[src/rtl/load_store_unit_pkg.sv]
// Shared types and helpers for the load/store unit: access sizes, FSM states
// and the legality rule for a request.
package load_store_unit_pkg;

  localparam logic [1:0] SIZE_B = 2'b00;
  localparam logic [1:0] SIZE_H = 2'b01;
  localparam logic [1:0] SIZE_W = 2'b10;

  typedef enum logic [1:0] {
    ST_IDLE = 2'd0,
    ST_BUS  = 2'd1,
    ST_RESP = 2'd2
  } state_e;

  // Size 11 is never legal; halves need even, words need 4-byte alignment.
  function automatic logic is_illegal(input logic [1:0] size, input logic [1:0] addr_lo);
    logic ill;
    case (size)
      SIZE_B:  ill = 1'b0;
      SIZE_H:  ill = addr_lo[0];
      SIZE_W:  ill = (addr_lo != 2'b00);
      default: ill = 1'b1;
    endcase
    return ill;
  endfunction

endpackage

[src/rtl/load_store_unit_if.sv]
// CPU request/response and data-memory bus signals of the load/store unit.
interface load_store_unit_if;
  logic        req_valid;
  logic        req_ready;
  logic        req_we;
  logic [1:0]  req_size;
  logic        req_signed;
  logic [31:0] req_addr;
  logic [31:0] req_wdata;
  logic        resp_valid;
  logic [31:0] resp_rdata;
  logic        resp_err;
  logic        mem_req;
  logic        mem_we;
  logic [31:0] mem_addr;
  logic [3:0]  mem_be;
  logic [31:0] mem_wdata;
  logic        mem_ack;
  logic [31:0] mem_rdata;

  modport slave (
    input  req_valid, req_we, req_size, req_signed, req_addr, req_wdata, mem_ack, mem_rdata,
    output req_ready, resp_valid, resp_rdata, resp_err,
           mem_req, mem_we, mem_addr, mem_be, mem_wdata
  );

  modport master (
    output req_valid, req_we, req_size, req_signed, req_addr, req_wdata, mem_ack, mem_rdata,
    input  req_ready, resp_valid, resp_rdata, resp_err,
           mem_req, mem_we, mem_addr, mem_be, mem_wdata
  );
endinterface

[src/rtl/load_store_unit_lane_extend.sv]
// Load lane selection from a memory word, followed by sign or zero extension.
module lane_extend
  import load_store_unit_pkg::*;
(
  input  logic [31:0] rdata,
  input  logic [1:0]  addr_lo,
  input  logic [1:0]  size,
  input  logic        sgn,
  output logic [31:0] ext
);

  logic [7:0]  lane_b;
  logic [15:0] lane_h;

  always_comb begin
    lane_b = rdata[{addr_lo, 3'b000} +: 8];
    lane_h = addr_lo[1] ? rdata[31:16] : rdata[15:0];
    case (size)
      SIZE_B:  ext = {{24{sgn & lane_b[7]}}, lane_b};
      SIZE_H:  ext = {{16{sgn & lane_h[15]}}, lane_h};
      default: ext = rdata;
    endcase
  end

endmodule

[src/rtl/load_store_unit.sv]
// Data-memory access unit: one transaction in flight, bus wait states with a
// timeout, store lane encoding and load extension.
module load_store_unit
  import load_store_unit_pkg::*;
#(
  parameter int unsigned TIMEOUT = 15
) (
  input logic             clk,
  input logic             reset,
  load_store_unit_if.slave lsu
);

  localparam int unsigned CntW = $clog2(TIMEOUT + 1);

  state_e          state_q, state_d;
  logic [CntW-1:0] cnt_q, cnt_d;
  logic [1:0]      size_q, size_d;
  logic            sgn_q, sgn_d;
  logic [1:0]      addr_lo_q, addr_lo_d;
  logic            mem_req_q, mem_req_d;
  logic            mem_we_q, mem_we_d;
  logic [31:0]     mem_addr_q, mem_addr_d;
  logic [3:0]      mem_be_q, mem_be_d;
  logic [31:0]     mem_wdata_q, mem_wdata_d;
  logic            resp_valid_q, resp_valid_d;
  logic [31:0]     resp_rdata_q, resp_rdata_d;
  logic            resp_err_q, resp_err_d;

  logic [3:0]      st_be;
  logic [31:0]     st_wdata;
  logic [31:0]     load_ext;

  lane_extend u_lane_extend (
    .rdata   (lsu.mem_rdata),
    .addr_lo (addr_lo_q),
    .size    (size_q),
    .sgn     (sgn_q),
    .ext     (load_ext)
  );

  // Store narrowing; loads always read the full word.
  always_comb begin
    case (lsu.req_size)
      SIZE_B: begin
        st_be    = 4'b0001 << lsu.req_addr[1:0];
        st_wdata = {4{lsu.req_wdata[7:0]}};
      end
      SIZE_H: begin
        st_be    = lsu.req_addr[1] ? 4'b1100 : 4'b0011;
        st_wdata = {2{lsu.req_wdata[15:0]}};
      end
      default: begin
        st_be    = 4'b1111;
        st_wdata = lsu.req_wdata;
      end
    endcase
    if (!lsu.req_we) begin
      st_be = 4'b1111;
    end
  end

  always_comb begin
    state_d      = state_q;
    cnt_d        = cnt_q;
    size_d       = size_q;
    sgn_d        = sgn_q;
    addr_lo_d    = addr_lo_q;
    mem_req_d    = mem_req_q;
    mem_we_d     = mem_we_q;
    mem_addr_d   = mem_addr_q;
    mem_be_d     = mem_be_q;
    mem_wdata_d  = mem_wdata_q;
    resp_valid_d = 1'b0;
    resp_rdata_d = '0;
    resp_err_d   = 1'b0;

    unique case (state_q)
      ST_IDLE: begin
        if (lsu.req_valid) begin
          size_d    = lsu.req_size;
          sgn_d     = lsu.req_signed;
          addr_lo_d = lsu.req_addr[1:0];
          if (is_illegal(lsu.req_size, lsu.req_addr[1:0])) begin
            state_d      = ST_RESP;
            resp_valid_d = 1'b1;
            resp_err_d   = 1'b1;
          end else begin
            state_d     = ST_BUS;
            cnt_d       = '0;
            mem_req_d   = 1'b1;
            mem_we_d    = lsu.req_we;
            mem_addr_d  = {lsu.req_addr[31:2], 2'b00};
            mem_be_d    = st_be;
            mem_wdata_d = st_wdata;
          end
        end
      end
      ST_BUS: begin
        if (lsu.mem_ack) begin
          state_d      = ST_RESP;
          mem_req_d    = 1'b0;
          resp_valid_d = 1'b1;
          resp_rdata_d = mem_we_q ? '0 : load_ext;
        end else if (cnt_q >= CntW'(TIMEOUT - 1)) begin
          // Last allowed BUS cycle passed without an ack.
          state_d      = ST_RESP;
          mem_req_d    = 1'b0;
          resp_valid_d = 1'b1;
          resp_err_d   = 1'b1;
        end else if (cnt_q != CntW'(TIMEOUT)) begin
          cnt_d = cnt_q + CntW'(1);
        end
      end
      ST_RESP: begin
        state_d = ST_IDLE;
      end
      default: begin
        state_d = ST_IDLE;
      end
    endcase
  end

  always_ff @(posedge clk or posedge reset) begin
    if (reset) begin
      state_q      <= ST_IDLE;
      cnt_q        <= '0;
      size_q       <= '0;
      sgn_q        <= 1'b0;
      addr_lo_q    <= '0;
      mem_req_q    <= 1'b0;
      mem_we_q     <= 1'b0;
      mem_addr_q   <= '0;
      mem_be_q     <= '0;
      mem_wdata_q  <= '0;
      resp_valid_q <= 1'b0;
      resp_rdata_q <= '0;
      resp_err_q   <= 1'b0;
    end else begin
      state_q      <= state_d;
      cnt_q        <= cnt_d;
      size_q       <= size_d;
      sgn_q        <= sgn_d;
      addr_lo_q    <= addr_lo_d;
      mem_req_q    <= mem_req_d;
      mem_we_q     <= mem_we_d;
      mem_addr_q   <= mem_addr_d;
      mem_be_q     <= mem_be_d;
      mem_wdata_q  <= mem_wdata_d;
      resp_valid_q <= resp_valid_d;
      resp_rdata_q <= resp_rdata_d;
      resp_err_q   <= resp_err_d;
    end
  end

  assign lsu.req_ready  = (state_q == ST_IDLE);
  assign lsu.resp_valid = resp_valid_q;
  assign lsu.resp_rdata = resp_rdata_q;
  assign lsu.resp_err   = resp_err_q;
  assign lsu.mem_req    = mem_req_q;
  assign lsu.mem_we     = mem_we_q;
  assign lsu.mem_addr   = mem_addr_q;
  assign lsu.mem_be     = mem_be_q;
  assign lsu.mem_wdata  = mem_wdata_q;

endmodule

[src/flat_wrapper.sv]
// flat-port wrapper written by rule: the top's interface ports become plain ports
module load_store_unit_flat import load_store_unit_pkg::*;
#(
  parameter int unsigned TIMEOUT = 15
)
  (clk, reset, lsu_req_valid, lsu_req_we, lsu_req_size, lsu_req_signed, lsu_req_addr, lsu_req_wdata, lsu_mem_ack, lsu_mem_rdata, lsu_req_ready, lsu_resp_valid, lsu_resp_rdata, lsu_resp_err, lsu_mem_req, lsu_mem_we, lsu_mem_addr, lsu_mem_be, lsu_mem_wdata);
  load_store_unit_if lsu_i ();
  input logic clk;
  input logic reset;
  input wire logic [$bits(lsu_i.req_valid)-1:0] lsu_req_valid;
  input wire logic [$bits(lsu_i.req_we)-1:0] lsu_req_we;
  input wire logic [$bits(lsu_i.req_size)-1:0] lsu_req_size;
  input wire logic [$bits(lsu_i.req_signed)-1:0] lsu_req_signed;
  input wire logic [$bits(lsu_i.req_addr)-1:0] lsu_req_addr;
  input wire logic [$bits(lsu_i.req_wdata)-1:0] lsu_req_wdata;
  input wire logic [$bits(lsu_i.mem_ack)-1:0] lsu_mem_ack;
  input wire logic [$bits(lsu_i.mem_rdata)-1:0] lsu_mem_rdata;
  output wire logic [$bits(lsu_i.req_ready)-1:0] lsu_req_ready;
  output wire logic [$bits(lsu_i.resp_valid)-1:0] lsu_resp_valid;
  output wire logic [$bits(lsu_i.resp_rdata)-1:0] lsu_resp_rdata;
  output wire logic [$bits(lsu_i.resp_err)-1:0] lsu_resp_err;
  output wire logic [$bits(lsu_i.mem_req)-1:0] lsu_mem_req;
  output wire logic [$bits(lsu_i.mem_we)-1:0] lsu_mem_we;
  output wire logic [$bits(lsu_i.mem_addr)-1:0] lsu_mem_addr;
  output wire logic [$bits(lsu_i.mem_be)-1:0] lsu_mem_be;
  output wire logic [$bits(lsu_i.mem_wdata)-1:0] lsu_mem_wdata;
  assign lsu_i.req_valid = lsu_req_valid;
  assign lsu_i.req_we = lsu_req_we;
  assign lsu_i.req_size = lsu_req_size;
  assign lsu_i.req_signed = lsu_req_signed;
  assign lsu_i.req_addr = lsu_req_addr;
  assign lsu_i.req_wdata = lsu_req_wdata;
  assign lsu_i.mem_ack = lsu_mem_ack;
  assign lsu_i.mem_rdata = lsu_mem_rdata;
  assign lsu_req_ready = lsu_i.req_ready;
  assign lsu_resp_valid = lsu_i.resp_valid;
  assign lsu_resp_rdata = lsu_i.resp_rdata;
  assign lsu_resp_err = lsu_i.resp_err;
  assign lsu_mem_req = lsu_i.mem_req;
  assign lsu_mem_we = lsu_i.mem_we;
  assign lsu_mem_addr = lsu_i.mem_addr;
  assign lsu_mem_be = lsu_i.mem_be;
  assign lsu_mem_wdata = lsu_i.mem_wdata;
  load_store_unit #(.TIMEOUT(TIMEOUT)) u_core (.clk(clk), .reset(reset), .lsu(lsu_i));
endmodule
[config.mk]
export PLATFORM = ihp-sg13g2
export DESIGN_NAME = load_store_unit_flat
export DESIGN_NICKNAME = d
export VERILOG_FILES = /design/src/rtl/load_store_unit_pkg.sv /design/src/rtl/load_store_unit_if.sv /design/src/rtl/load_store_unit_lane_extend.sv /design/src/rtl/load_store_unit.sv /design/src/flat_wrapper.sv
export SDC_FILE = /design/constraint.sdc
export NUM_CORES = 1
export LEC_CHECK = 0
export CORE_ASPECT_RATIO = 0.7
export CORE_UTILIZATION = 40
export DETAILED_ROUTE_END_ITERATION = 16
export DONT_BUFFER_PORTS = 1
export PLACE_DENSITY = 0.63
export SLEW_MARGIN = 20
export SYNTH_ARGS = -nofsm -noshare
export SYNTH_HDL_FRONTEND = slang
export SYNTH_HIERARCHICAL = 1
export SYNTH_SLANG_ARGS = --single-unit
[constraint.sdc]
create_clock -name clk -period 3.05 [get_ports clk]
set_input_delay 0 -clock clk [delete_from_list [all_inputs] [get_ports clk]]
set_output_delay 0 -clock clk [all_outputs]
set_load 0.01 [all_outputs]
[ihp-sg13g2_excerpts/config.mk]
# Excerpt of ihp-sg13g2/config.mk
# A value set with ?= is a default, which the design's own settings replace.
export DONT_USE_CELLS += \
sg13g2_lgcp_1 \
sg13g2_sighold \
sg13g2_slgcp_1 \
sg13g2_dfrbp_2
export MIN_ROUTING_LAYER    ?= Metal2
export MAX_ROUTING_LAYER    ?= Metal5
[ihp-sg13g2_excerpts/tech.lef]
# Excerpt of ihp-sg13g2/lef/sg13g2_tech.lef
LAYER Metal1
  TYPE ROUTING ;
  DIRECTION HORIZONTAL ;
  PITCH 0.42 ;
  WIDTH 0.16 ;
END Metal1
LAYER Metal2
  TYPE ROUTING ;
  DIRECTION VERTICAL ;
  PITCH 0.48 ;
  WIDTH 0.20 ;
END Metal2
LAYER Metal3
  TYPE ROUTING ;
  DIRECTION HORIZONTAL ;
  PITCH 0.42 ;
  WIDTH 0.20 ;
END Metal3
LAYER Metal4
  TYPE ROUTING ;
  DIRECTION VERTICAL ;
  PITCH 0.48 ;
  WIDTH 0.20 ;
END Metal4
LAYER Metal5
  TYPE ROUTING ;
  DIRECTION HORIZONTAL ;
  PITCH 0.42 ;
  WIDTH 0.20 ;
END Metal5
# Excerpt of ihp-sg13g2/lef/sg13g2_stdcell.lef
SITE CoreSite
  CLASS CORE ;
  SIZE 0.48 BY 3.78 ;
END CoreSite
[ihp-sg13g2_excerpts/setRC.tcl]
# Excerpt of ihp-sg13g2/setRC.tcl
# kohm/um and pF/um, for estimates until the routed wires are extracted.
set_layer_rc -layer Metal2 -resistance 2.53519E-03 -capacitance 1.69121E-04
set_layer_rc -layer Metal3 -resistance 1.54329E-03 -capacitance 1.82832E-04
set_layer_rc -layer Metal4 -resistance 6.31424E-04 -capacitance 1.66454E-04
set_layer_rc -layer Metal5 -resistance 6.84051E-04 -capacitance 8.57431E-05
set_wire_rc -signal -resistance 2.07259E-03 -capacitance 1.73072E-04
set_wire_rc -clock -resistance 2.48603E-03 -capacitance 1.44812E-04
[ihp-sg13g2_excerpts/cells.lib]
/* An excerpt, not the whole library; the values are those that the flow read. It holds, for a
   selection of cell families, the type with the most instances after synthesis of run 1. It also
   covers part of the worst setup path after layout of run 1. Delay tables are given for some arcs
   of that path, cut to the rows and columns near its slews and loads. Of an arc's conditions, only
   those that set its delay on the path are kept. Further tables are examples, with their first few
   index points only. Other cells, attributes and tables are omitted. */
/* ihp-sg13g2/lib/sg13g2_stdcell_typ_1p20V_25C.lib */
library (sg13g2_stdcell_typ_1p20V_25C) {
  delay_model : table_lookup;
  capacitive_load_unit (1,pf);
  leakage_power_unit : "1pW";
  time_unit : "1ns";
  voltage_unit : "1V";
  nom_temperature : 25;
  nom_voltage : 1.2;
  operating_conditions (sg13g2_stdcell_typ_1p20V_25C) {
    process : 1;
    temperature : 25;
    voltage : 1.2;
  }
  power_lut_template (POWER_7x7ds1) {
    variable_1 : input_transition_time;
    variable_2 : total_output_net_capacitance;
  }
  lu_table_template (TIMING_DELAY_7x7ds1) {
    variable_1 : input_net_transition;
    variable_2 : total_output_net_capacitance;
  }
  power_lut_template (passive_POWER_7x1ds1) {
    variable_1 : input_transition_time;
  }
  cell (sg13g2_a22oi_1) {
    area : 10.8486;
    pin (Y) {
      direction : "output";
      function : "!((A1*A2)+(B1*B2))";
      max_capacitance : 0.3;
      timing () {
        related_pin : "B1";
        timing_sense : negative_unate;
        timing_type : combinational;
        when : "(A1 * !A2)";
        cell_fall (TIMING_DELAY_7x7ds1) {
          index_1 ("0.0186, 0.0966");
          index_2 ("0.001, 0.0234, 0.039");
          values ( \
            "0.0392895, 0.132523, 0.196442", \
            "0.0650739, 0.169775, 0.234439" \
          );
        }
      }
    }
    pin (A1) {
      direction : "input";
      capacitance : 0.00310361;
    }
    pin (A2) {
      direction : "input";
      capacitance : 0.00309569;
    }
    pin (B1) {
      direction : "input";
      capacitance : 0.00303787;
    }
    pin (B2) {
      direction : "input";
      capacitance : 0.00301539;
    }
  }
  cell (sg13g2_and2_1) {
    area : 9.072;
    cell_leakage_power : 137.61;
    pin (X) {
      direction : "output";
      function : "(A*B)";
      max_capacitance : 0.3;
      timing () {
        related_pin : "A";
        timing_sense : positive_unate;
        timing_type : combinational;
        cell_rise (TIMING_DELAY_7x7ds1) {
          index_1 ("0.0186, 0.0966");
          index_2 ("0.001, 0.0234, 0.039");
          values ( \
            "0.0662975, 0.135082, 0.178785", \
            "0.0984872, 0.168245, 0.211872" \
          );
        }
      }
    }
    pin (A) {
      direction : "input";
      capacitance : 0.00254256;
    }
    pin (B) {
      direction : "input";
      capacitance : 0.00253612;
    }
  }
  cell (sg13g2_dfrbpq_1) {
    area : 48.9888;
    cell_leakage_power : 510.516;
    pin (Q) {
      direction : "output";
      function : "IQ";
      max_capacitance : 0.3;
      timing () {
        related_pin : "CLK";
        timing_sense : non_unate;
        timing_type : rising_edge;
        cell_rise (TIMING_DELAY_7x7ds1) {
          index_1 ("0.0186, 0.0966");
          index_2 ("0.001, 0.0234, 0.039");
          values ( \
            "0.156312, 0.221556, 0.264872", \
            "0.193883, 0.259702, 0.303134" \
          );
        }
      }
    }
    pin (CLK) {
      direction : "input";
      capacitance : 0.00276968;
      internal_power () {
        rise_power (passive_POWER_7x1ds1) {
          index_1 ("0.0186, 0.0966");
          values ( \
            "0.0110468, 0.0106605" \
          );
        }
      }
    }
    pin (D) {
      direction : "input";
      capacitance : 0.00141962;
    }
    pin (RESET_B) {
      direction : "input";
      capacitance : 0.00508666;
    }
    ff (IQ,IQN) {
      clear : "RESET_B'";
      clocked_on : "CLK";
      next_state : "D";
    }
  }
  cell (sg13g2_dlygate4sd3_1) {
    area : 16.3296;
    pin (X) {
      direction : "output";
      function : "A";
      max_capacitance : 0.3;
      timing () {
        related_pin : "A";
        timing_sense : positive_unate;
        timing_type : combinational;
        cell_rise (TIMING_DELAY_7x7ds1) {
          index_1 ("0.0186, 0.0966");
          index_2 ("0.001, 0.0234, 0.039");
          values ( \
            "0.345051, 0.422955, 0.467798", \
            "0.385669, 0.463611, 0.508373" \
          );
        }
        cell_fall (TIMING_DELAY_7x7ds1) {
          index_1 ("0.0186, 0.0966");
          index_2 ("0.001, 0.0234");
          values ( \
            "0.35893, 0.437052", \
            "0.402075, 0.480173" \
          );
        }
      }
    }
    pin (A) {
      direction : "input";
      capacitance : 0.00150175;
    }
  }
  cell (sg13g2_mux2_1) {
    area : 18.144;
    cell_leakage_power : 246.339;
    pin (X) {
      direction : "output";
      function : "(!S*A0)+(S*A1)";
      max_capacitance : 0.3;
      internal_power () {
        related_pin : "S";
        rise_power (POWER_7x7ds1) {
          index_1 ("0.0186, 0.0966, 0.174");
          index_2 ("0.001, 0.0234, 0.039");
          values ( \
            "0.00907677, 0.00945737, 0.00948487", \
            "0.00898543, 0.00934673, 0.00940513", \
            "0.00895423, 0.00924473, 0.00930633" \
          );
        }
      }
    }
    pin (A0) {
      direction : "input";
      capacitance : 0.00278055;
    }
    pin (A1) {
      direction : "input";
      capacitance : 0.00288461;
    }
    pin (S) {
      direction : "input";
      capacitance : 0.00505031;
    }
  }
  cell (sg13g2_nand2_1) {
    area : 7.2576;
    pin (Y) {
      direction : "output";
      function : "!(A*B)";
      max_capacitance : 0.3;
      timing () {
        related_pin : "B";
        timing_sense : negative_unate;
        timing_type : combinational;
        cell_rise (TIMING_DELAY_7x7ds1) {
          index_1 ("0.0186, 0.0966");
          index_2 ("0.001, 0.0234, 0.039");
          values ( \
            "0.0264791, 0.090237, 0.133536", \
            "0.0522366, 0.133473, 0.178013" \
          );
        }
      }
    }
    pin (A) {
      direction : "input";
      capacitance : 0.00288593;
    }
    pin (B) {
      direction : "input";
      capacitance : 0.00297812;
    }
  }
  cell (sg13g2_nor2b_2) {
    area : 12.7008;
    pin (Y) {
      direction : "output";
      function : "!(A+!B_N)";
      max_capacitance : 0.6;
      timing () {
        related_pin : "B_N";
        timing_sense : positive_unate;
        timing_type : combinational;
        cell_rise (TIMING_DELAY_7x7ds1) {
          index_1 ("0.0966, 0.174");
          index_2 ("0.001, 0.0468");
          values ( \
            "0.116584, 0.252127", \
            "0.14183, 0.278166" \
          );
        }
      }
    }
    pin (A) {
      direction : "input";
      capacitance : 0.00567165;
    }
    pin (B_N) {
      direction : "input";
      capacitance : 0.00268047;
    }
  }
  cell (sg13g2_o21ai_1) {
    area : 9.072;
    cell_leakage_power : 126.64;
    pin (Y) {
      direction : "output";
      function : "!((A1+A2)*B1)";
      max_capacitance : 0.3;
    }
    pin (A1) {
      direction : "input";
      capacitance : 0.00337155;
    }
    pin (A2) {
      direction : "input";
      capacitance : 0.0033406;
    }
    pin (B1) {
      direction : "input";
      capacitance : 0.00320963;
    }
  }
}
# [Cells and area after synthesis of run 1, for the excerpt's cell types]
[synth_cell_usage] lib_cell="dfrbpq_1" n=113 total_area_um2=5535.7
[synth_cell_usage] lib_cell="mux2_1" n=91 total_area_um2=1651.1
[synth_cell_usage] lib_cell="o21ai_1" n=36 total_area_um2=326.6
[synth_cell_usage] lib_cell="and2_1" n=33 total_area_um2=299.4
[synth_cell_usage] lib_cell="nand2_1" n=26 total_area_um2=188.7
[synth_cell_usage] lib_cell="a22oi_1" n=17 total_area_um2=184.4
[synth_cell_usage] lib_cell="nor2b_2" n=2 total_area_um2=25.4
[synth_cell_usage] lib_cell="other types (23)" n=140 total_area_um2=1544.1
[synth_cell_usage] lib_cell="total" n=458 total_area_um2=9755.4

# [Slew, load and delay along the final worst setup path of run 1]
# Loads are pin plus wire capacitance. Wire resistance can move a delay away from a plain table lookup.
[layout_path_start] kind="register -> register" launch_clk_at_ns=0.3509
[layout_arcs] lib_cell="dfrbpq_1" pins="CLK -> Q" edges="rise -> rise" input_wire_delay_ns=0.0000 input_transition_ns=0.0235 load_pF=0.0066 cell_delay_ns=0.1748 out_arrival_ns=0.5258
[layout_arcs] lib_cell="buf_1" pins="A -> X" edges="rise -> rise" input_wire_delay_ns=0.0000 input_transition_ns=0.0371 load_pF=0.0378 cell_delay_ns=0.1633 out_arrival_ns=0.6891
[layout_arcs] lib_cell="buf_1" pins="A -> X" edges="rise -> rise" input_wire_delay_ns=0.0003 input_transition_ns=0.1592 load_pF=0.0324 cell_delay_ns=0.1916 out_arrival_ns=0.8810
[layout_arcs] lib_cell="nor2b_2" pins="B_N -> Y" edges="rise -> rise" input_wire_delay_ns=0.0002 input_transition_ns=0.1382 load_pF=0.0260 cell_delay_ns=0.2043 out_arrival_ns=1.0855
[layout_arcs] lib_cell="buf_1" pins="A -> X" edges="rise -> rise" input_wire_delay_ns=0.0002 input_transition_ns=0.1366 load_pF=0.0270 cell_delay_ns=0.1701 out_arrival_ns=1.2558
[layout_arcs] lib_cell="a21o_1" pins="A2 -> X" edges="rise -> rise" input_wire_delay_ns=0.0002 input_transition_ns=0.1164 load_pF=0.0042 cell_delay_ns=0.1344 out_arrival_ns=1.3904
[layout_arcs] lib_cell="a22oi_1" pins="B1 -> Y" edges="rise -> fall" input_wire_delay_ns=0.0000 input_transition_ns=0.0336 load_pF=0.0043 cell_delay_ns=0.0583 out_arrival_ns=1.4488
[layout_arcs] lib_cell="dlygate4sd3_1" pins="A -> X" edges="fall -> fall" input_wire_delay_ns=0.0000 input_transition_ns=0.0785 load_pF=0.0038 cell_delay_ns=0.4018 out_arrival_ns=1.8506
[layout_arcs] lib_cell="nand2_1" pins="B -> Y" edges="fall -> rise" input_wire_delay_ns=0.0000 input_transition_ns=0.0391 load_pF=0.0039 cell_delay_ns=0.0422 out_arrival_ns=1.8929
[layout_arcs] lib_cell="dlygate4sd3_1" pins="A -> X" edges="rise -> rise" input_wire_delay_ns=0.0000 input_transition_ns=0.0327 load_pF=0.0053 cell_delay_ns=0.3673 out_arrival_ns=2.2603
[layout_arcs] lib_cell="and2_1" pins="A -> X" edges="rise -> rise" input_wire_delay_ns=0.0001 input_transition_ns=0.0425 load_pF=0.0032 cell_delay_ns=0.0828 out_arrival_ns=2.3432
[layout_capture] arrival_time_ns=2.3432 required_ns=3.2995 path_slack_ns=0.9564

==> flow_summary.json, run 1 <==
{
  "run_status": "complete, but fails checks",
  "violations": "negative hold slack, max-fanout violations",
  "number_of_sinks_handled_by_clock_tree_synthesis": 113,
  "timing.final.hold_violations": 1,
  "most_used_dff_post_synth": "dfrbpq_1",
  "grt_busiest_layer": "Metal2",
  "synthDistinctLibCells": 30,
  "cap_violations": 0,
  "min_delay_worst_endpoint": "u_core/lsu.resp_rdata[9]",
  "post-cts-setup-buffers": 0,
  "layout.cells.non_filler": 668,
  "rr_startpoint": "u_core/addr_lo_q[1]",
  "regArea_um2": 5540,
  "netlist.area_leader.share_pct": 56.7,
  "setup.worst_path.end_class": "flip-flop",
  "synth_top_area_cell": "dfrbpq_1",
  "reg2regPathDepth": 10,
  "drt_wl_total_um": 24100,
  "well_tap_count": 0,
  "ys_seq_elements": 113,
  "grt_start_max_net_pins": 29,
  "maximum_clock_rate_mhz": 478,
  "post-route-period-util_pct": 68.6,
  "multi_input_area_um2": 3680,
  "use_metal2_pct": 21.0,
  "drt-initial-drc-count": 236,
  "grt_pass1_wl_um": 34900,
  "timing.critical_path.from_type": "flip-flop",
  "antenna_found_initial": 0,
  "syn-instance-count": 458,
  "use_metal3_pct": 13.5,
  "min_path_cells": 4,
  "final_net_count": 759,
  "worst-path-max-fanout": 8,
  "setup-tns-final_ns": 0,
  "drc_errors": 0,
  "finalSetupViolations": 0,
  "grt_setup_unrepaired": "false",
  "worst_clock_skew_ns": 0.0165,
  "insertedDiodeCount": 0,
  "cts_tree": "done",
  "internal_power_uw": 4690,
  "via_total_after_detailed_routing": 4293,
  "leakagePower_uw": 0.805,
  "worst_hold_slack_ns": -0.00931,
  "design.core.area_um2": 23900,
  "r2r-end": "u_core/lsu.resp_rdata[7]",
  "power_switching_share_pct": 21.8,
  "place.detailed.hpwl_um": 16300,
  "synthTopCellsByArea": "dfrbpq_1 (57%), mux2_1 (17%), o21ai_1 (3.3%)",
  "peakVddDrop_uv": 4490,
  "net-switching-power_uw": 1310,
  "worst-setup-path-type": "flip-flop to flip-flop",
  "insertion_delay_of_the_later_clocked_pin_in_the_worst_skew_pair_ns": 0.37,
  "library_cell_used_as_clock_root_buffer": "buf_8",
  "power.share.sequential_pct": 48.9,
  "number_of_instances_resized_during_post_cts_repair": 0,
  "power_per_cell_area_nw_per_um2": 455,
  "p_comb_share_pct": 14.9,
  "timing.reg2reg.setup_slack_ns": 0.96,
  "detailedPlace.worstSlack_ns": 1.47,
  "numCtsBuffers": 49,
  "grt_pass1_vias": 4350,
  "cts_hold_buf": 109,
  "post_route_cells_drive_above_1_share_pct": 9.88,
  "synthToLayoutAreaGrowth_pct": 35.3,
  "clockPowerShare_pct": 36.2,
  "placed_cells": 478,
  "synth_area_per_cell_um2": 21.3,
  "synth_sequential_area_ratio_pct": 56.7,
  "globalRouteTotalUtil_pct": 8.48,
  "floorplan.initialDensity_pct": 40.8,
  "routed_via_density": 6.43,
  "tightestPinTransition_ns": 0.433,
  "ctsLongestPathBuffers": 3,
  "clk_pin_slew_worst_paths_ns": 0.02,
  "hp-start": "lsu_mem_rdata[25]",
  "io_buffers": 0,
  "die_x_um": 222,
  "finalWorstPathRequiredPeriod_ns": 2.09,
  "filler_cell_count": 1188,
  "worstPathRequired_ns": 3.30,
  "critPathArrivalTime_ns": 2.34,
  "fanout_violations": 1,
  "num_io_pins": 209,
  "mappedNetlistArea_um2": 9760,
  "clock_tree.htree_level_count": 5,
  "grt_use_metal4_pct": 0.0585,
  "relSlewSlack_pct": 82.7,
  "finalMaxSlewViolations": 0,
  "rows": 34,
  "place_congestion": 0.560,
  "antenna_left": 0,
  "fp.dieArea_um2": 36700,
  "global_route.overflow_total": 0,
  "dieHeight_um": 166,
  "post-route-worst-setup-slack_ns": 0.956,
  "hold_path_class": "input pin to flip-flop",
  "synthesis.yosys.warnings": 5,
  "wire_per_inst_um": 36.0,
  "detailedRoute.firstPassIterationCount": 4
}
==> worst max path at each step <==
| stage | from | endpoint | slack [ns] | cells past startpoint |
|---|---|---|---|---|
| 3_5_place_dp | u_core/state_q[0] | u_core/lsu.mem_addr[7] | 1.47 | 7 |
| 2_1_floorplan | reset | u_core/addr_lo_q[0] | 0.90 | 1 |
| 5_1_grt | u_core/addr_lo_q[1] | u_core/lsu.resp_rdata[7] | 0.86 | 10 |
| 4_1_cts | u_core/addr_lo_q[1] | u_core/lsu.resp_rdata[7] | 1.00 | 10 |
| 3_3_place_gp | u_core/state_q[0] | u_core/lsu.mem_addr[6] | 1.59 | 7 |
| 6_report | u_core/addr_lo_q[1] | u_core/lsu.resp_rdata[7] | 0.96 | 10 |
==> power by group through the flow <==
stage	Combinational (uW)	Clock [uW]	Sequential [uW]
after floorplan	646	0	2840
after global placement	691	0	2960
after detailed placement	716	0	2950
after CTS	865	2200	2950
after global routing	971	2290	2980
final	892	2180	2940
==> state kept, by name, indices dropped and copies added, names as in the netlist <==
| name | count |
|---|---|
| u_core/lsu.mem_req | 1 |
| u_core/state_q | 2 |
| u_core/lsu.resp_valid | 1 |
| u_core/sgn_q | 1 |
| u_core/addr_lo_q | 2 |
| u_core/cnt_q | 4 |
| u_core/lsu.mem_we | 1 |
| u_core/lsu.mem_addr | 30 |
| u_core/lsu.mem_be | 4 |
| u_core/lsu.mem_wdata | 32 |
| u_core/size_q | 2 |
| u_core/lsu.resp_rdata | 32 |
| u_core/lsu.resp_err | 1 |
==> synthesized netlist by cell type, types with 3 or more instances <==
master	count
a21o_1	16
a21oi_1	13
a22oi_1	17
and2_1	33
buf_1	12
buf_16	3
buf_4	3
buf_8	9
dfrbpq_1	113
inv_1	9
mux2_1	91
nand2_1	26
nand2_2	8
nand2b_1	3
nand3_1	3
nor2_1	21
nor2_2	4
nor2b_1	22
nor3_1	3
o21ai_1	36
==> cells in the final DEF, fill, tap and decap left out, types with 3 or more instances in the layout <==
| master | instances |
|---|---|
| nand3_1 | 3 |
| dlygate4sd3_1 | 119 |
| nor2b_1 | 22 |
| a22oi_1 | 17 |
| buf_16 | 16 |
| nand2b_1 | 3 |
| nor2_2 | 4 |
| nor3_1 | 3 |
| and2_1 | 33 |
| buf_1 | 54 |
| nand2_1 | 26 |
| dfrbpq_1 | 113 |
| buf_8 | 33 |
| nand2_2 | 8 |
| a21o_1 | 16 |
| inv_1 | 24 |
| mux2_1 | 91 |
| a21oi_1 | 13 |
| nor2_1 | 21 |
| o21ai_1 | 36 |
==> worst max-delay path: stages, from the launching register on <==
cell and delay, ns:
dfrbpq_1 0.17, buf_1 0.16, buf_1 0.19, nor2b_2 0.20, buf_1 0.17, a21o_1 0.13, a22oi_1 0.06, dlygate4sd3_1 0.40
nand2_1 0.04, dlygate4sd3_1 0.37, and2_1 0.08
==> stage by stage <==
stage               utilization [%]  power (uW)  cell area [um2]
finish                         55.1        6000            13200
global route                   55.1        6250            13200
CTS                            54.2        6010            13000
detailed placement             40.2        3670             9620
global placement               40.2        3650             9620
floorplan                         -        3490             9760
==> layer usage <==
| layer | share of wire [%] | wire length [um] |
|---|---|---|
| Metal5 | 0 | 0 |
| Metal3 | 44 | 10600 |
| Metal4 | 2.7 | 639 |
| Metal2 | 53 | 12800 |
==> layout make-up <==
type	instances	area share, %
tie cells	2	0.110
inverters	9	0.371
clock buffers	49	11.4
repair buffers	173	17.7
multi-input cells	307	27.9
flip-flops and latches	113	41.9
clock inverters	15	0.619
==> kinds of logic after synthesis <==
| logic type | share of synthesized area (%) |
|---|---|
| compound gates | 8.68 |
| xor+xnor | 0.149 |
| buf+inv | 5.51 |
| flops | 56.7 |
| mux | 16.9 |
| other cells | 0.0744 |
| simple gates | 11.9 |
Power figures use the tool's default switching activity.
==> inputs of run 2 (changes only) <==
--- a/config.mk
+++ b/config.mk
@@ -9,7 +9,7 @@
 export CORE_UTILIZATION = 40
 export DETAILED_ROUTE_END_ITERATION = 16
 export DONT_BUFFER_PORTS = 1
-export PLACE_DENSITY = 0.63
+export PLACE_DENSITY = 0.66
 export SLEW_MARGIN = 20
 export SYNTH_ARGS = -nofsm -noshare
 export SYNTH_HDL_FRONTEND = slang
==> constraint.sdc (replaced) <==
create_clock -name clk -period 1.7 [get_ports clk]
set_input_delay 0 -clock clk [delete_from_list [all_inputs] [get_ports clk]]
set_output_delay 0 -clock clk [all_outputs]
set_load 0.01 [all_outputs]
==> run 2 against run 1 <==
  * The flow finishes with violations (max-fanout violations)
  * First-iteration DRC count shrank 0.42%
  * Count of clock-buffer cells in the layout is the same
  * Global-route usage shrank 0.13 points
  * Worst setup slack lost 0.87 ns
  * Design area grew 0.83%
  * Non-clock buffer count grew 5
  * Clock power grew 78%
  * Largest power group unchanged
==> flow_summary.json, run 2 (synthesis results as in run 1) <==
{
  "well_tap_count": 0,
  "finalMaxSlewViolations": 0,
  "globalRouteTotalUtil_pct": 8.34,
  "grt_setup_unrepaired": "false",
  "detailedRoute.firstPassIterationCount": 4,
  "antenna_left": 0,
  "placement.cell_area_um2": 9700,
  "drt-initial-drc-count": 235,
  "most-common-layout-cells": "dlygate4sd3_1 (120), dfrbpq_1 (113), mux2_1 (91), buf_1 (49), o21ai_1 (36)",
  "fanout_violations": 1,
  "timing.reg2reg.setup_slack_ns": 0.09,
  "insertedDiodeCount": 0,
  "library_cell_used_as_clock_root_buffer": "buf_8",
  "grt_pass1_wl_um": 34300,
  "setup-tns-final_ns": 0,
  "leakagePower_uw": 0.805,
  "relSlewSlack_pct": 83.5,
  "violations": "max-fanout violations",
  "cts_tree": "done",
  "place_congestion": 0.578,
  "mostFrequentLayoutCell": "dlygate4sd3_1",
  "filler_cell_count": 1169,
  "place.detailed.hpwl_um": 16300,
  "die_x_um": 222,
  "io_buffers": 0,
  "worst-setup-path-type": "flip-flop to flip-flop",
  "fp.dieArea_um2": 36700,
  "insertion_delay_of_the_later_clocked_pin_in_the_worst_skew_pair_ns": 0.37,
  "worst_clock_skew_ns": 0.0151,
  "number_of_sinks_handled_by_clock_tree_synthesis": 113,
  "post-route-period-util_pct": 94.9,
  "stdcell_area_um2": 13300,
  "design.core.area_um2": 23900,
  "worstPathRequired_ns": 1.95,
  "numCtsBuffers": 49,
  "cap_violations": 0,
  "grt_start_max_net_pins": 26,
  "finalWorstPathRequiredPeriod_ns": 1.61,
  "clk_pin_slew_worst_paths_ns": 0.02,
  "setup.worst_path.end_class": "flip-flop",
  "global_route.overflow_total": 0,
  "drc_errors": 0,
  "maximum_clock_rate_mhz": 620,
  "worst-path-max-fanout": 8,
  "timing.critical_path.from_type": "flip-flop",
  "floorplan.initialDensity_pct": 40.8,
  "num_io_pins": 209,
  "timing.final.hold_violations": 0,
  "grt_pass1_vias": 4380,
  "ctsLongestPathBuffers": 3,
  "drt_wl_total_um": 23800,
  "dieHeight_um": 166,
  "synthToLayoutAreaGrowth_pct": 36.4,
  "routed_via_density": 6.35,
  "power_per_cell_area_nw_per_um2": 810,
  "rows": 34,
  "clock_tree.htree_level_count": 5,
  "wire_per_inst_um": 35.3,
  "peakVddDrop_uv": 7420,
  "antenna_found_initial": 0,
  "finalSetupViolations": 0,
  "tightestPinTransition_ns": 0.415,
  "post_route_cells_drive_above_1_share_pct": 11.1,
  "run_status": "complete, but fails checks",
  "final_net_count": 764,
  "via_total_after_detailed_routing": 4273,
  "critPathArrivalTime_ns": 1.86,
  "hold_path_class": "input pin to flip-flop"
}
run 2: final timing paths:
path	depth (start not counted)	start	endpoint
worst max-delay path	8	u_core/addr_lo_q[1]	u_core/lsu.resp_rdata[12]
worst min-delay path	4	lsu_mem_rdata[17]	u_core/lsu.resp_rdata[1]
worst max register to register	8	u_core/addr_lo_q[1]	u_core/lsu.resp_rdata[12]
worst min register to register	2	u_core/addr_lo_q[1]	u_core/addr_lo_q[1]
max in group asynchronous	4	reset	u_core/lsu.resp_rdata[24]
min in group asynchronous	2	reset	u_core/lsu.resp_err
run 2: cell type report:
type | instances | area (um2) | area share, %
Inverter | 9 | 50.8 | 0.382
Tie cell | 2 | 14.5 | 0.109
Clock buffer | 49 | 1500 | 11.3
Multi-Input combinational cell | 307 | 3680 | 27.6
Sequential cell | 113 | 5540 | 41.6
Timing Repair Buffer | 178 | 2440 | 18.4
Clock inverter | 15 | 81.6 | 0.614
run 2: power breakdown:
group	internal (uW)	switching, uW	total (uW)
registers	4690	575	5260
logic	941	685	1630
clock network	2810	1080	3890
total	8440	2340	10800
run 2: per-layer routing:
metal / global-route usage (%) / part of all wire, % / vias up / wire length, um
Metal3: 13.3 / 44 / 152 / 10400
Metal2: 20.3 / 53 / 2030 / 12500
Metal5: 0 / 0.017 / - / 4
Metal4: 0.339 / 3.9 / 2 / 930
Metal1: - / - / 2089 / -
run 2: worst max-delay path, stage by stage, from the launching register on:
cell and delay, ns:
dfrbpq_1 0.19, buf_1 0.17, nor2b_2 0.23, buf_1 0.18, a21o_1 0.14, a22oi_1 0.06, dlygate4sd3_1 0.41, nand2_2 0.04
and2_1 0.08
run 2: through the flow:
| stage | worst slack [ns] | hold slack [ns] | utilization [%] | power, uW | cells |
|---|---|---|---|---|---|
| after detailed placement | 0.377 | 0.124 | 40.5 | 6610 | 482 |
| after CTS | 0.0162 | -0.139 | 54.7 | 10800 | 656 |
| after floorplan | 0.502 | 0.116 | - | 6240 | 459 |
| after global routing | 0.0286 | 0.00697 | 55.6 | 11200 | 673 |
| after global placement | 0.439 | 0.128 | 40.5 | 6580 | 482 |
| final | 0.0865 | 0.00725 | 55.6 | 10800 | 673 |
run 2: timing repair:
action | 4_1_cts | 5_1_grt
resized for setup | 0 | 2
hold buffers | 110 | 11
endpoints found under the hold margin | 115 | 11
setup buffers | 0 | 0
setup endpoints to repair | 0 | 3
==> inputs of run 3 (changes only) <==
--- a/config.mk
+++ b/config.mk
@@ -7,6 +7,7 @@
 export LEC_CHECK = 0
 export CORE_ASPECT_RATIO = 0.7
 export CORE_UTILIZATION = 40
+export CTS_BUF_LIST = sg13g2_buf_2 sg13g2_buf_4 sg13g2_buf_8
 export DETAILED_ROUTE_END_ITERATION = 16
 export DONT_BUFFER_PORTS = 1
 export PLACE_DENSITY = 0.66
==> run 3 against run 2 <==
  * The run still ends with max-fanout violations unresolved
  * Critical endpoint is now u_core/lsu.resp_rdata[4]
  * Critical path depth is 1 lower
  * Global-route usage is 0.19 points higher
  * Worst hold slack better by 0.011 ns
  * Critical path type unchanged
  * Design area is 2.6% lower
  * Worst setup slack better by 0.024 ns
  * Register-to-register slack better by 0.02 ns
  * Largest power group unchanged
  * Via count is 0.14% lower
  * Largest cell class unchanged
  * Die area stayed put
  * Core utilization is 1.5 points lower
  * Sequential share of layout area is 1.1 points higher
==> flow_summary.json, run 3 (synthesis results as in run 1) <==
{
  "run_status": "complete, but fails checks",
  "violations": "max-fanout violations",
  "synthToLayoutAreaGrowth_pct": 32.8,
  "finalSetupViolations": 0,
  "clock_tree.htree_level_count": 5,
  "routed_via_density": 6.34,
  "place.detailed.hpwl_um": 16300,
  "stdcell_area_um2": 13000,
  "cts_hold_buf": 110,
  "worstPathRequired_ns": 1.88,
  "cp_slowest_stage_delay_ns": 0.37,
  "worst_clock_skew_ns": 0.00490,
  "metal3_length_um": 10500,
  "post-cts-setup-buffers": 0,
  "rows": 34,
  "wl_metal4_um": 798,
  "design.core.area_um2": 23900,
  "library_cell_used_as_clock_root_buffer": "buf_8",
  "power_per_cell_area_nw_per_um2": 769,
  "drc_errors": 0,
  "fp.dieArea_um2": 36700,
  "maximum_clock_rate_mhz": 629,
  "place_congestion": 0.578,
  "internal_power_uw": 7730,
  "finalWorstPathRequiredPeriod_ns": 1.59,
  "mostFrequentLayoutCell": "dlygate4sd3_1",
  "relSlewSlack_pct": 83.7,
  "number_of_instances_resized_during_post_cts_repair": 0,
  "power_switching_share_pct": 22.4,
  "clk_pin_slew_worst_paths_ns": 0.02,
  "worst-setup-path-type": "flip-flop to flip-flop",
  "drt-initial-drc-count": 266,
  "crit_path_frequent_cell": "nor2b_2",
  "wire_per_inst_um": 35.7,
  "placement.cell_area_um2": 9700,
  "leakagePower_uw": 0.816,
  "drt_wl_total_um": 24000,
  "layout.cells.non_filler": 673,
  "finalMaxSlewViolations": 0,
  "metal2Wirelength_um": 12700,
  "worst-path-max-fanout": 8,
  "antenna_left": 0,
  "well_tap_count": 0,
  "min_path_cells": 5,
  "post-route-period-util_pct": 93.5,
  "critPathArrivalTime_ns": 1.77,
  "r2r-end": "u_core/lsu.resp_rdata[4]",
  "power.total_uw": 9970,
  "floorplan.initialDensity_pct": 40.8,
  "timing.final.hold_violations": 0,
  "dieHeight_um": 166,
  "regArea_um2": 5540,
  "placed_cells": 482,
  "peakVddDrop_uv": 8220,
  "filler_cell_count": 1194,
  "cap_violations": 0,
  "p_comb_share_pct": 16.1,
  "timing.critical_path.slowest_stage_cell": "dlygate4sd3_1",
  "grt_pass1_wl_um": 35000,
  "globalRouteTotalUtil_pct": 8.53,
  "final_net_count": 764,
  "grt_start_max_net_pins": 27,
  "global_route.overflow_total": 0,
  "grt_pass1_vias": 4371,
  "io_buffers": 0,
  "setup.worst_path.end_class": "flip-flop",
  "reg2regPathDepth": 7,
  "postLayoutCoreUtil_pct": 54.1,
  "net-switching-power_uw": 2230,
  "grt_setup_unrepaired": "false",
  "die_x_um": 222,
  "number_of_sinks_handled_by_clock_tree_synthesis": 113,
  "antenna_found_initial": 0,
  "setup-tns-final_ns": 0,
  "via_total_after_detailed_routing": 4267,
  "multi_input_area_um2": 3680,
  "power.share.sequential_pct": 52.8,
  "clockPowerShare_pct": 31.1,
  "insertedDiodeCount": 0,
  "worstPathCellList": "buf_1, nor2b_2, nor2b_2, a22oi_1, nand2_1, dlygate4sd3_1, and2_1",
  "ctsLongestPathBuffers": 3,
  "cts_tree": "done",
  "post_route_cells_drive_above_1_share_pct": 11.0,
  "most-common-layout-cells": "dlygate4sd3_1 (121), dfrbpq_1 (113), mux2_1 (91), buf_8 (51), buf_1 (50)",
  "timing.critical_path.from_type": "flip-flop",
  "numCtsBuffers": 49,
  "detailedRoute.firstPassIterationCount": 4,
  "timing.reg2reg.setup_slack_ns": 0.11,
  "hold_path_class": "input pin to flip-flop",
  "rr_startpoint": "u_core/addr_lo_q[1]",
  "min_delay_worst_endpoint": "u_core/lsu.resp_rdata[7]",
  "hp-start": "lsu_mem_rdata[15]",
  "tightestPinTransition_ns": 0.409,
  "fanout_violations": 1,
  "num_io_pins": 209,
  "insertion_delay_of_the_later_clocked_pin_in_the_worst_skew_pair_ns": 0.29
}
==> run 3: changes by cell type in the layout (fill, tap and decap cells not counted) <==
| cell | change |
|---|---|
| buf_16 | -16 |
| dlygate4sd2_1 | -1 |
| dlygate4sd3_1 | +1 |
| buf_2 | -1 |
| buf_1 | +1 |
| buf_8 | +16 |
==> run 3: power by group through the flow <==
stage	logic, uW	registers (uW)	clock network (uW)
after floorplan	1160	5080	0
after global placement	1270	5310	0
after detailed placement	1320	5290	0
after CTS	1560	5280	3130
after global routing	1750	5350	3290
final	1600	5260	3100
==> run 3: area by class of cell <==
| cell class | count | share of cell area (%) |
|---|---|---|
| sequential | 113 | 42.7 |
| multi-input combinational | 307 | 28.4 |
| tie | 2 | 0.112 |
| clock buffer | 49 | 8.92 |
| clock inverter | 15 | 0.630 |
| timing repair buffer | 178 | 18.8 |
| inverter | 9 | 0.392 |
==> run 3: metrics by stage <==
step	hold WS, ns	setup WS, ns
after floorplan	0.116	0.502
after global placement	0.128	0.439
after detailed placement	0.124	0.377
after CTS	-0.0687	0.118
after global routing	0.0158	0.0203
final	0.0179	0.111
==> run 3: critical path: cells and delay by family, from the launching register on <==
| kind | cells | cell delay (ns) |
|---|---|---|
| simple gates | 4 | 0.56 |
| flops | 1 | 0.20 |
| buf+inv | 2 | 0.54 |
| compound gates | 1 | 0.17 |
==> run 3: how the worst max path moves through the flow <==
stage | start | end | slack, ns
after global routing | u_core/addr_lo_q[1] | u_core/lsu.resp_rdata[6] | 0.02
after detailed placement | u_core/state_q[0] | u_core/lsu.mem_addr[8] | 0.38
after global placement | u_core/state_q[0] | u_core/lsu.mem_addr[18] | 0.44
after CTS | u_core/addr_lo_q[1] | u_core/lsu.resp_rdata[4] | 0.12
after floorplan | reset | u_core/addr_lo_q[0] | 0.50
final | u_core/addr_lo_q[1] | u_core/lsu.resp_rdata[4] | 0.11
==> run 3: metal layers <==
layer   part of all wire (%)  global-route usage [%]  vias to the layer above
Metal3                    44                    13.6                      142
Metal4                   3.3                   0.199                        0
Metal5                     0                       0                        -
Metal2                    53                    21.0                     2026
Metal1                     -                       -                     2099
